==> src/rtl/avr_dmem_arbiter.sv <==
// Data-memory arbiter for the AVR core: shares one synchronous SRAM port between
// the core (fixed priority, optional lock) and the host (starvation-protected).
module avr_dmem_arbiter #(
    parameter int AW       = 11,
    parameter int DW       = 8,
    parameter int MAX_WAIT = 4
) (
    input  logic          clk,
    input  logic          reset,
    input  logic          c_req,
    input  logic          c_we,
    input  logic [AW-1:0] c_addr,
    input  logic [DW-1:0] c_wdata,
    input  logic          c_lock,
    output logic          c_gnt,
    output logic          c_rvalid,
    output logic [DW-1:0] c_rdata,
    input  logic          h_req,
    input  logic          h_we,
    input  logic [AW-1:0] h_addr,
    input  logic [DW-1:0] h_wdata,
    output logic          h_gnt,
    output logic          h_rvalid,
    output logic [DW-1:0] h_rdata,
    output logic          mem_en,
    output logic          mem_we,
    output logic [AW-1:0] mem_addr,
    output logic [DW-1:0] mem_wdata,
    input  logic [DW-1:0] mem_rdata
);

    localparam logic [3:0] WAIT_MAX = 4'(MAX_WAIT);

    typedef enum logic [1:0] {
        OWN_NONE = 2'd0,
        OWN_C    = 2'd1,
        OWN_H    = 2'd2
    } owner_t;

    logic [3:0]    wait_cnt;
    logic          locked;
    owner_t        rd_owner;
    logic [DW-1:0] c_hold;
    logic [DW-1:0] h_hold;
    logic          lock_eff;

    // Lock releases in the very cycle c_lock drops, so that cycle arbitrates normally.
    assign lock_eff = locked & c_lock;

    always_comb begin
        c_gnt = 1'b0;
        h_gnt = 1'b0;
        if (!reset) begin
            if (lock_eff) begin
                c_gnt = c_req;
            end else if (wait_cnt == WAIT_MAX) begin
                if (h_req) h_gnt = 1'b1;
                else       c_gnt = c_req;
            end else if (c_req) begin
                c_gnt = 1'b1;
            end else begin
                h_gnt = h_req;
            end
        end
    end

    always_comb begin
        mem_en    = c_gnt | h_gnt;
        mem_we    = 1'b0;
        mem_addr  = '0;
        mem_wdata = '0;
        if (c_gnt) begin
            mem_we    = c_we;
            mem_addr  = c_addr;
            mem_wdata = c_wdata;
        end else if (h_gnt) begin
            mem_we    = h_we;
            mem_addr  = h_addr;
            mem_wdata = h_wdata;
        end
    end

    always_ff @(posedge clk) begin
        if (reset) begin
            wait_cnt <= '0;
            locked   <= 1'b0;
            rd_owner <= OWN_NONE;
            c_hold   <= '0;
            h_hold   <= '0;
        end else begin
            if (h_req && !h_gnt) begin
                if (wait_cnt != WAIT_MAX) wait_cnt <= wait_cnt + 4'd1;
            end else begin
                wait_cnt <= '0;
            end

            if (!c_lock)    locked <= 1'b0;
            else if (c_gnt) locked <= 1'b1;

            if (c_gnt && !c_we)      rd_owner <= OWN_C;
            else if (h_gnt && !h_we) rd_owner <= OWN_H;
            else                     rd_owner <= OWN_NONE;

            if (rd_owner == OWN_C) c_hold <= mem_rdata;
            if (rd_owner == OWN_H) h_hold <= mem_rdata;
        end
    end

    // Read data is live from the SRAM for the owner; the other port keeps its last word.
    assign c_rvalid = (rd_owner == OWN_C) && !reset;
    assign h_rvalid = (rd_owner == OWN_H) && !reset;
    assign c_rdata  = (rd_owner == OWN_C) ? mem_rdata : c_hold;
    assign h_rdata  = (rd_owner == OWN_H) ? mem_rdata : h_hold;

endmodule
==> config.mk <==
export PLATFORM = asap7
export DESIGN_NAME = avr_dmem_arbiter
export DESIGN_NICKNAME = d
export VERILOG_FILES = /design/src/rtl/avr_dmem_arbiter.sv
export SDC_FILE = /design/constraint.sdc
export NUM_CORES = 1
export LEC_CHECK = 0
export BUFFER_PORTS_ARGS = -buffer_cell BUFx2_ASAP7_75t_R
export CORE_UTILIZATION = 48
export CORNER = TC
export CTS_CLUSTER_SIZE = 12
export DETAILED_ROUTE_END_ITERATION = 8
export HOLD_SLACK_MARGIN = 3.0
export PLACE_DENSITY = 0.95
export SLEW_MARGIN = 10
export SYNTH_ARGS = -nofsm -noshare
export SYNTH_HDL_FRONTEND = slang
export SYNTH_SLANG_ARGS = --single-unit
==> constraint.sdc <==
# times in ps, capacitances in fF
create_clock -name clk -period 470 [get_ports clk]
set_input_delay 23.5 -clock clk [delete_from_list [all_inputs] [get_ports clk]]
set_output_delay 23.5 -clock clk [all_outputs]
set_load 5 [all_outputs]
==> results of run 1 <==
==> routing by layer <==
metal / track usage (%) / routed length (µm)
M7: 0 / 0
M6: 0 / 0
M5: 5.37 / 41
M4: 6.09 / 76
M3: 15.0 / 206
M2: 17.6 / 160
==> worst max-delay path: stages (launching register included) <==
cell      delay [ps]
DFFHQNx1          85
NAND2x2           16
OR4x1             42
OA211x2           56
AO32x1            44
BUFx2             29
==> timing repair <==
action / CTS / global route
hold buffers: 4 / 0
endpoints found under the hold margin: 3 / 0
resized for setup: 0 / 0
setup buffers: 0 / 0
==> cells in the mapped netlist <==
cell,count
DFFHQNx1,23
AND3x1,22
AO32x1,20
NOR2x1,17
OR2x2,17
OA21x2,16
INVx1,10
BUFx2,8
AND2x2,6
AND4x1,3
AO21x1,2
BUFx4f,1
BUFx6f,1
NAND2x2,1
OA211x2,1
OA31x2,1
OAI21x1,1
OR3x1,1
OR4x1,1
XNOR2x2,1
XOR2x2,1
==> kinds of logic after synthesis <==
logic type / count (synthesis) / share of synthesized area (%)
AND/OR/NAND/NOR: 68 / 32.0
AO/OA/AOI/OAI: 41 / 24.2
flip-flops: 23 / 35.4
buffers and inverters: 20 / 6.76
XOR/XNOR: 2 / 1.69
==> power groups by stage <==
stage | Combinational (mW) | Sequential (mW) | Clock [mW]
2_1_floorplan | 0.0248 | 0.0628 | 0
3_3_place_gp | 0.0377 | 0.0633 | 0
3_5_place_dp | 0.0379 | 0.0633 | 0
4_1_cts | 0.0385 | 0.0606 | 0.0331
5_1_grt | 0.0398 | 0.0607 | 0.0348
6_report | 0.0385 | 0.0607 | 0.0327
==> final cells by class <==
class / instances / share of cell area (%)
clock buffers: 4 / 1.57
multi-input cells: 111 / 40.8
flip-flops and latches: 23 / 24.9
well taps: 44 / 4.77
inverters: 10 / 1.63
repair buffers: 97 / 26.3
==> per-stage QoR <==
step / setup WS [ps] / hold slack (ps) / total power [mW]
global route: 112 / 5.33 / 0.135
CTS: 124 / 6.00 / 0.132
finish: 121 / 6.35 / 0.132
detailed placement: 185 / 44.1 / 0.101
floorplan: 205 / 25.4 / 0.0877
global placement: 188 / 44.0 / 0.101
==> flip-flops by register name (all words and copies together) (netlist names) <==
signal    flops
locked        1
c_hold        8
wait_cnt      4
rd_owner      2
h_hold        8
==> path summary, 6_finish.rpt <==
check | startpoint | slack [ps] | to
worst max-delay path | wait_cnt[0]$_SDFFE_PP0P_ | 121 | mem_addr[4]
worst min-delay path | c_req | 6 | locked$_SDFFE_PP0P_
worst max register to register | rd_owner[1]$_SDFF_PP0_ | 223 | h_hold[5]$_SDFF_PP0_
worst min register to register | h_hold[6]$_SDFF_PP0_ | 73 | h_hold[6]$_SDFF_PP0_
==> reports/summary.txt, run 1 <==
outcome: finished, final reports clean
DP Area: 26.2 µm²
final hold vios: 0
multi-input logic area: 11.0 µm²
PwrDens: 4900 nW/µm²
total track usage: 8.85%
I/O pin total: 94
Site Rows: 22
gr ovfl total: 0
WL final: 484 µm
Gate Count Post-Synth: 154
Seq cells post-synth: 23
synth top area cells: DFFHQNx1, AO32x1, AND3x1
Die X: 8.29 µm
first-pass GRT wire length: 773 µm
Ys Warns: 1
non-filler cells, final: 289
post-synth cell types: 21
max_slew headroom: 55.5%
setup tns final: 0 ps
final antenna-violating net count: 0
hpwl dp: 386 µm
endpoint class of the critical path: primary output
Max Root-Sink Buffers: 2
top-area cell type share of the netlist area: 35.4%
CP Launch Type: register
Residual DRC: 0
Die H: 8.29 µm
drt pass-1 iters: 4
R2R depth: 4
design area: 26.9 µm²
RSZ-0062 raised after global routing: no
Setup violations, final: 0
Fill cells: 187
critical path peak fanout: 23
most common cell after layout, fill and taps aside: BUFx2
Worst EP required: 447 ps
routed vias: 1,814
antenna fix cells: 0
Tightest Pin Transition: 142 ps
Psw: 0.0393 mW
core area: 36.9 µm²
wire per inst: 1.67 µm
most frequent cells in the layout: BUFx2, DFFHQNx1, AND3x1
clock skew: 5.70 ps
pin count of the biggest net entering global routing: 28
starting density of the core: 51.4%
Placed Cells: 281
FMAX: 2.87 GHz
# port buffers: 93
final slew viol count: 0
number of max-cap violations: 0
initial drt markers: 30
switching part of the total: 29.8%
FF/Latch Area: 6.71 µm²
hold depth: 3
Final period util: 74.2%
H-Tree Depth: 1
Post-Syn Nets: 207
die area: 68.7 µm²
GPL Wtd Cong: 0.540
worst skew pair latency: 49 ps
post-synthesis sequential area ratio: 35.4%
cts bufs inserted: 3
syn_area_per_cell: 0.123 µm²
Comb power frac: 29.2%
synthesis-to-finish area growth: 41.8%
vias per inst: 6.28
Crit Path Category: reg -> out
worst min path class: in -> reg
Clk pwr share: 24.8%
final period demand of the worst path: 349 ps
Data arrival, critical path: 325 ps
share of cells above drive strength 1: 59.2%
Final nets: 299
area leader, netlist: DFFHQNx1
vias in the first global route: 1,828
Max VDD drop: 0.00187 V
leakage power: 25.9 nW
final design utilization: 72.9%
CTS Sinks: 23
clock root buffer: BUFx2
P_int: 0.0925 mW
clock slew at reported path FFs: 40 ps
CTS tree: done
Reg power frac: 46.0%
Synth Cell Area: 19.0 µm²
Power figures use the tool's default switching activity.
==> run 2: changes to the inputs <==
--- a/config.mk
+++ b/config.mk
@@ -6,12 +6,12 @@
 export NUM_CORES = 1
 export LEC_CHECK = 0
 export BUFFER_PORTS_ARGS = -buffer_cell BUFx2_ASAP7_75t_R
-export CORE_UTILIZATION = 48
+export CORE_UTILIZATION = 44
 export CORNER = TC
 export CTS_CLUSTER_SIZE = 12
 export DETAILED_ROUTE_END_ITERATION = 8
 export HOLD_SLACK_MARGIN = 3.0
-export PLACE_DENSITY = 0.95
+export PLACE_DENSITY = 0.92
 export SLEW_MARGIN = 10
 export SYNTH_ARGS = -nofsm -noshare
 export SYNTH_HDL_FRONTEND = slang
==> constraint.sdc (replaced) <==
# times in ps, capacitances in fF
create_clock -name clk -period 360 [get_ports clk]
set_input_delay 18 -clock clk [delete_from_list [all_inputs] [get_ports clk]]
set_output_delay 18 -clock clk [all_outputs]
set_load 5 [all_outputs]
==> reports/summary.txt, run 2 (synthesized netlist as in run 1, its figures left out) <==
outcome: finished, final reports clean
cells along the critical path: NAND2x2 -> OA31x2 -> NOR2x1 -> AO32x1 -> BUFx2
starting density of the core: 44.8%
DP Area: 26.4 µm²
leakage power: 26.0 nW
most common cell after layout, fill and taps aside: BUFx2
final hold vios: 0
Site Rows: 24
endpoint class of the critical path: primary output
Placed Cells: 286
CTS tree: done
GR Util M4: 6.75%
Largest regs: c_hold: 8 flops, h_hold: 8 flops, wait_cnt: 4 flops
H-Tree Depth: 1
vias per inst: 6.27
initial drt markers: 52
antenna fix cells: 0
Power Total: 0.163 mW
setup tns final: 0 ps
hold_buf cts: 6
synthesis-to-finish area growth: 43.3%
hold_sp: mem_rdata[5]
WL final: 481 µm
flop2flop setup slack: 114 ps
Hold EP: h_hold[5]$_SDFF_PP0_
Final nets: 303
Crit Path Category: reg -> out
worst min path class: in -> reg
cts bufs inserted: 3
GPL Wtd Cong: 0.561
non-filler cells, final: 297
GRT busiest layer: M2
hold depth: 3
max incr delay on CP: 83 ps
pin count of the biggest net entering global routing: 28
Residual DRC: 0
worst skew pair latency: 48 ps
PostCTS Resize Cnt: 0
gr ovfl total: 0
clock slew at reported path FFs: 38 ps
CP max stage cell: DFFHQNx1
Setup violations, final: 0
M3 Usage GRT: 12.5%
clock skew: 4.44 ps
first-pass GRT wire length: 750 µm
share of cells above drive strength 1: 59.8%
core area: 42.3 µm²
M2 Use GR: 15.2%
Data arrival, critical path: 327 ps
clock root buffer: BUFx2
wire per inst: 1.62 µm
CP Launch Type: register
Reg-to-Reg End: h_hold[5]$_SDFF_PP0_
die area: 73.4 µm²
post-CTS setup buffer count: 0
Die H: 8.57 µm
Worst EP required: 342 ps
final period demand of the worst path: 345 ps
# port buffers: 93
number of max-cap violations: 0
max_slew headroom: 57.8%
R2R depth: 4
critical path peak fanout: 23
Final period util: 95.9%
FMAX: 2.90 GHz
Max VDD drop: 0.00169 V
final antenna-violating net count: 0
hpwl dp: 382 µm
PwrDens: 6000 nW/µm²
Tightest Pin Transition: 135 ps
design area: 27.2 µm²
most frequent cells in the layout: BUFx2, DFFHQNx1, AND3x1
CTS Sinks: 23
drt pass-1 iters: 4
Max Root-Sink Buffers: 2
total track usage: 7.71%
Die X: 8.57 µm
vias in the first global route: 1,788
reg-to-reg startpoint: rd_owner[1]$_SDFF_PP0_
I/O pin total: 94
final slew viol count: 0
routed vias: 1,862
RSZ-0062 raised after global routing: no
## run 2: worst max-delay path: cells and delay by family (launching register included)
| family | cells | cell delay, ps |
|---|---|---|
| AOI/OAI and AO/OA | 2 | 83 |
| buffers and inverters | 1 | 28 |
| DFF | 1 | 83 |
| and+or+nand+nor | 2 | 78 |
## run 2: metal layers
metal,wire [µm],vias up
M1,-,745
M2,168,915
M3,194,167
M4,90,35
M5,27,0
M6,0,0
M7,0,-
## run 2: report_power, final
group	total (mW)	switching, mW	internal, mW
sequential	0.0792	0.00171	0.0775
combinational	0.0508	0.0272	0.0236
clock	0.0332	0.0218	0.0114
## run 2: metrics by stage
step / setup slack (ps) / utilization, % / hold slack (ps)
after floorplan: 100 / - / 19.9
after global placement: 84.3 / 62.3 / 38.4
after detailed placement: 79.1 / 62.3 / 38.3
after CTS: 18.6 / 64.0 / 4.26
after global routing: 6.51 / 64.2 / 3.03
final: 14.8 / 64.2 / 5.05
## run 2: worst max-delay path by stage
stage | startpoint | end | slack [ps] | depth (start not counted)
after floorplan | wait_cnt[0]$_SDFFE_PP0P_ | mem_addr[7] | 100 | 5
after global placement | wait_cnt[0]$_SDFFE_PP0P_ | mem_addr[0] | 84 | 5
after detailed placement | wait_cnt[0]$_SDFFE_PP0P_ | mem_addr[0] | 79 | 5
after CTS | wait_cnt[0]$_SDFFE_PP0P_ | mem_addr[0] | 19 | 5
after global routing | wait_cnt[0]$_SDFFE_PP0P_ | mem_addr[4] | 7 | 5
final | wait_cnt[0]$_SDFFE_PP0P_ | mem_addr[0] | 15 | 5
## run 2: area by class of cell
type                    count  area (µm²)
inverters                  10       0.437
flip-flops and latches     23        6.71
well taps                  48        1.40
repair buffers            101        7.38
fillers                   228        15.1
clock buffers               4       0.292
multi-input cells         111        11.0
==> run 3: changes to the inputs <==
--- a/config.mk
+++ b/config.mk
@@ -11,7 +11,7 @@
 export CTS_CLUSTER_SIZE = 12
 export DETAILED_ROUTE_END_ITERATION = 8
 export HOLD_SLACK_MARGIN = 3.0
-export PLACE_DENSITY = 0.92
+export PLACE_DENSITY = 0.78
 export SLEW_MARGIN = 10
 export SYNTH_ARGS = -nofsm -noshare
 export SYNTH_HDL_FRONTEND = slang
==> reports/summary.txt, run 3 (synthesized netlist as in run 1, its figures left out) <==
Data arrival, critical path: 326 ps
Max Root-Sink Buffers: 2
worst skew pair latency: 49 ps
clock slew at reported path FFs: 41 ps
die area: 73.4 µm²
setup tns final: 0 ps
most common cell after layout, fill and taps aside: BUFx2
Tightest Pin Transition: 130 ps
worst min path class: in -> reg
leakage power: 26.6 nW
design area: 27.6 µm²
hpwl dp: 386 µm
core area: 42.3 µm²
routed vias: 1,848
RSZ-0062 raised after global routing: no
Final nets: 306
Setup violations, final: 0
H-Tree Depth: 1
Residual DRC: 0
Largest regs: c_hold: 8 flops, h_hold: 8 flops, wait_cnt: 4 flops
Max VDD drop: 0.00169 V
multi-input logic area: 11.0 µm²
Site Rows: 24
CTS Sinks: 23
number of max-cap violations: 0
post-CTS setup buffer count: 0
Power Total: 0.174 mW
PostCTS Resize Cnt: 0
final period demand of the worst path: 344 ps
Worst EP required: 342 ps
Psw: 0.0522 mW
FF/Latch Area: 6.71 µm²
clock skew: 4.87 ps
max incr delay on CP: 85 ps
Die H: 8.57 µm
share of cells above drive strength 1: 60.3%
Die X: 8.57 µm
clock root buffer: BUFx2
starting density of the core: 44.8%
gr ovfl total: 0
CTS tree: done
cells along the critical path: NAND2x2 -> OR4x1 -> OA211x2 -> AO32x1 -> BUFx2
CP Launch Type: register
Final period util: 95.6%
CP max stage cell: DFFHQNx1
vias per inst: 6.16
Reg power frac: 45.3%
I/O pin total: 94
antenna fix cells: 0
CP Buf/Inv Count: 1
PwrDens: 6310 nW/µm²
critical path peak fanout: 23
Comb power frac: 29.7%
Clk pwr share: 24.9%
delay-heaviest family, CP: compound AO/OA/AOI/OAI gates
Crit Path Category: reg -> out
final antenna-violating net count: 0
most frequent cells in the layout: BUFx2, DFFHQNx1, AND3x1
total track usage: 8.18%
Fill cells: 260
first-pass GRT wire length: 799 µm
wire per inst: 1.64 µm
endpoint class of the critical path: primary output
synthesis-to-finish area growth: 45.3%
drt pass-1 iters: 4
P_int: 0.122 mW
switching part of the total: 30.0%
final hold vios: 0
hold_buf cts: 8
cts bufs inserted: 3
initial drt markers: 26
outcome: finished, final reports clean
WL final: 492 µm
GPL Wtd Cong: 0.553
# port buffers: 93
FMAX: 2.91 GHz
max_slew headroom: 59.4%
final slew viol count: 0
vias in the first global route: 1,827
DP Area: 26.6 µm²
pin count of the biggest net entering global routing: 28
[run 3: stage by stage]
| step | hold WS (ps) | worst slack (ps) | util, % | std cells |
|---|---|---|---|---|
| after floorplan | 19.9 | 100 | - | 154 |
| after global placement | 38.8 | 83.5 | 62.7 | 288 |
| after detailed placement | 38.9 | 78.4 | 62.7 | 288 |
| after CTS | 3.03 | 17.0 | 65.1 | 300 |
| after global routing | 3.05 | 5.61 | 65.1 | 300 |
| final | 3.64 | 15.8 | 65.1 | 300 |
[run 3: final cells by class]
type                            count  share of cell area, %
Clock buffer                        4                   1.53
Inverter                           10                   1.59
Multi-Input combinational cell    111                   39.8
Sequential cell                    23                   24.3
Tap cell                           48                   5.08
Timing Repair Buffer              104                   27.7
[run 3: final timing paths]
| path | cells after the start | slack [ps] | start | endpoint |
|---|---|---|---|---|
| min reg2reg | 2 | 72 | h_hold[4]$_SDFF_PP0_ | h_hold[4]$_SDFF_PP0_ |
| max | 5 | 16 | wait_cnt[0]$_SDFFE_PP0P_ | mem_addr[6] |
| max reg2reg | 4 | 118 | wait_cnt[0]$_SDFFE_PP0P_ | rd_owner[1]$_SDFF_PP0_ |
| min | 3 | 4 | mem_rdata[2] | h_hold[2]$_SDFF_PP0_ |
[run 3: power groups by stage]
| stage | Combinational, mW | Sequential [mW] | Clock [mW] |
|---|---|---|---|
| floorplan | 0.0324 | 0.0820 | 0 |
| global placement | 0.0503 | 0.0823 | 0 |
| detailed placement | 0.0503 | 0.0823 | 0 |
| CTS | 0.0519 | 0.0789 | 0.0435 |
| global route | 0.0537 | 0.0789 | 0.0456 |
| finish | 0.0517 | 0.0789 | 0.0434 |
[run 3: routing by layer]
| layer | part of all wire [%] | routed length, µm | GRT usage, % | vias to the layer above |
|---|---|---|---|---|
| M1 | - | - | - | 751 |
| M2 | 35 | 174 | 17.2 | 895 |
| M3 | 42 | 207 | 13.6 | 158 |
| M4 | 15 | 76 | 5.92 | 44 |
| M5 | 6.9 | 34 | 3.91 | 0 |
| M6 | 0 | 0 | 0 | 0 |
| M7 | 0 | 0 | 0 | - |
[run 3: tightest hold or removal path: stages]
cell and delay [ps]:
BUFx2 16, AND3x1 17, OA21x2 23
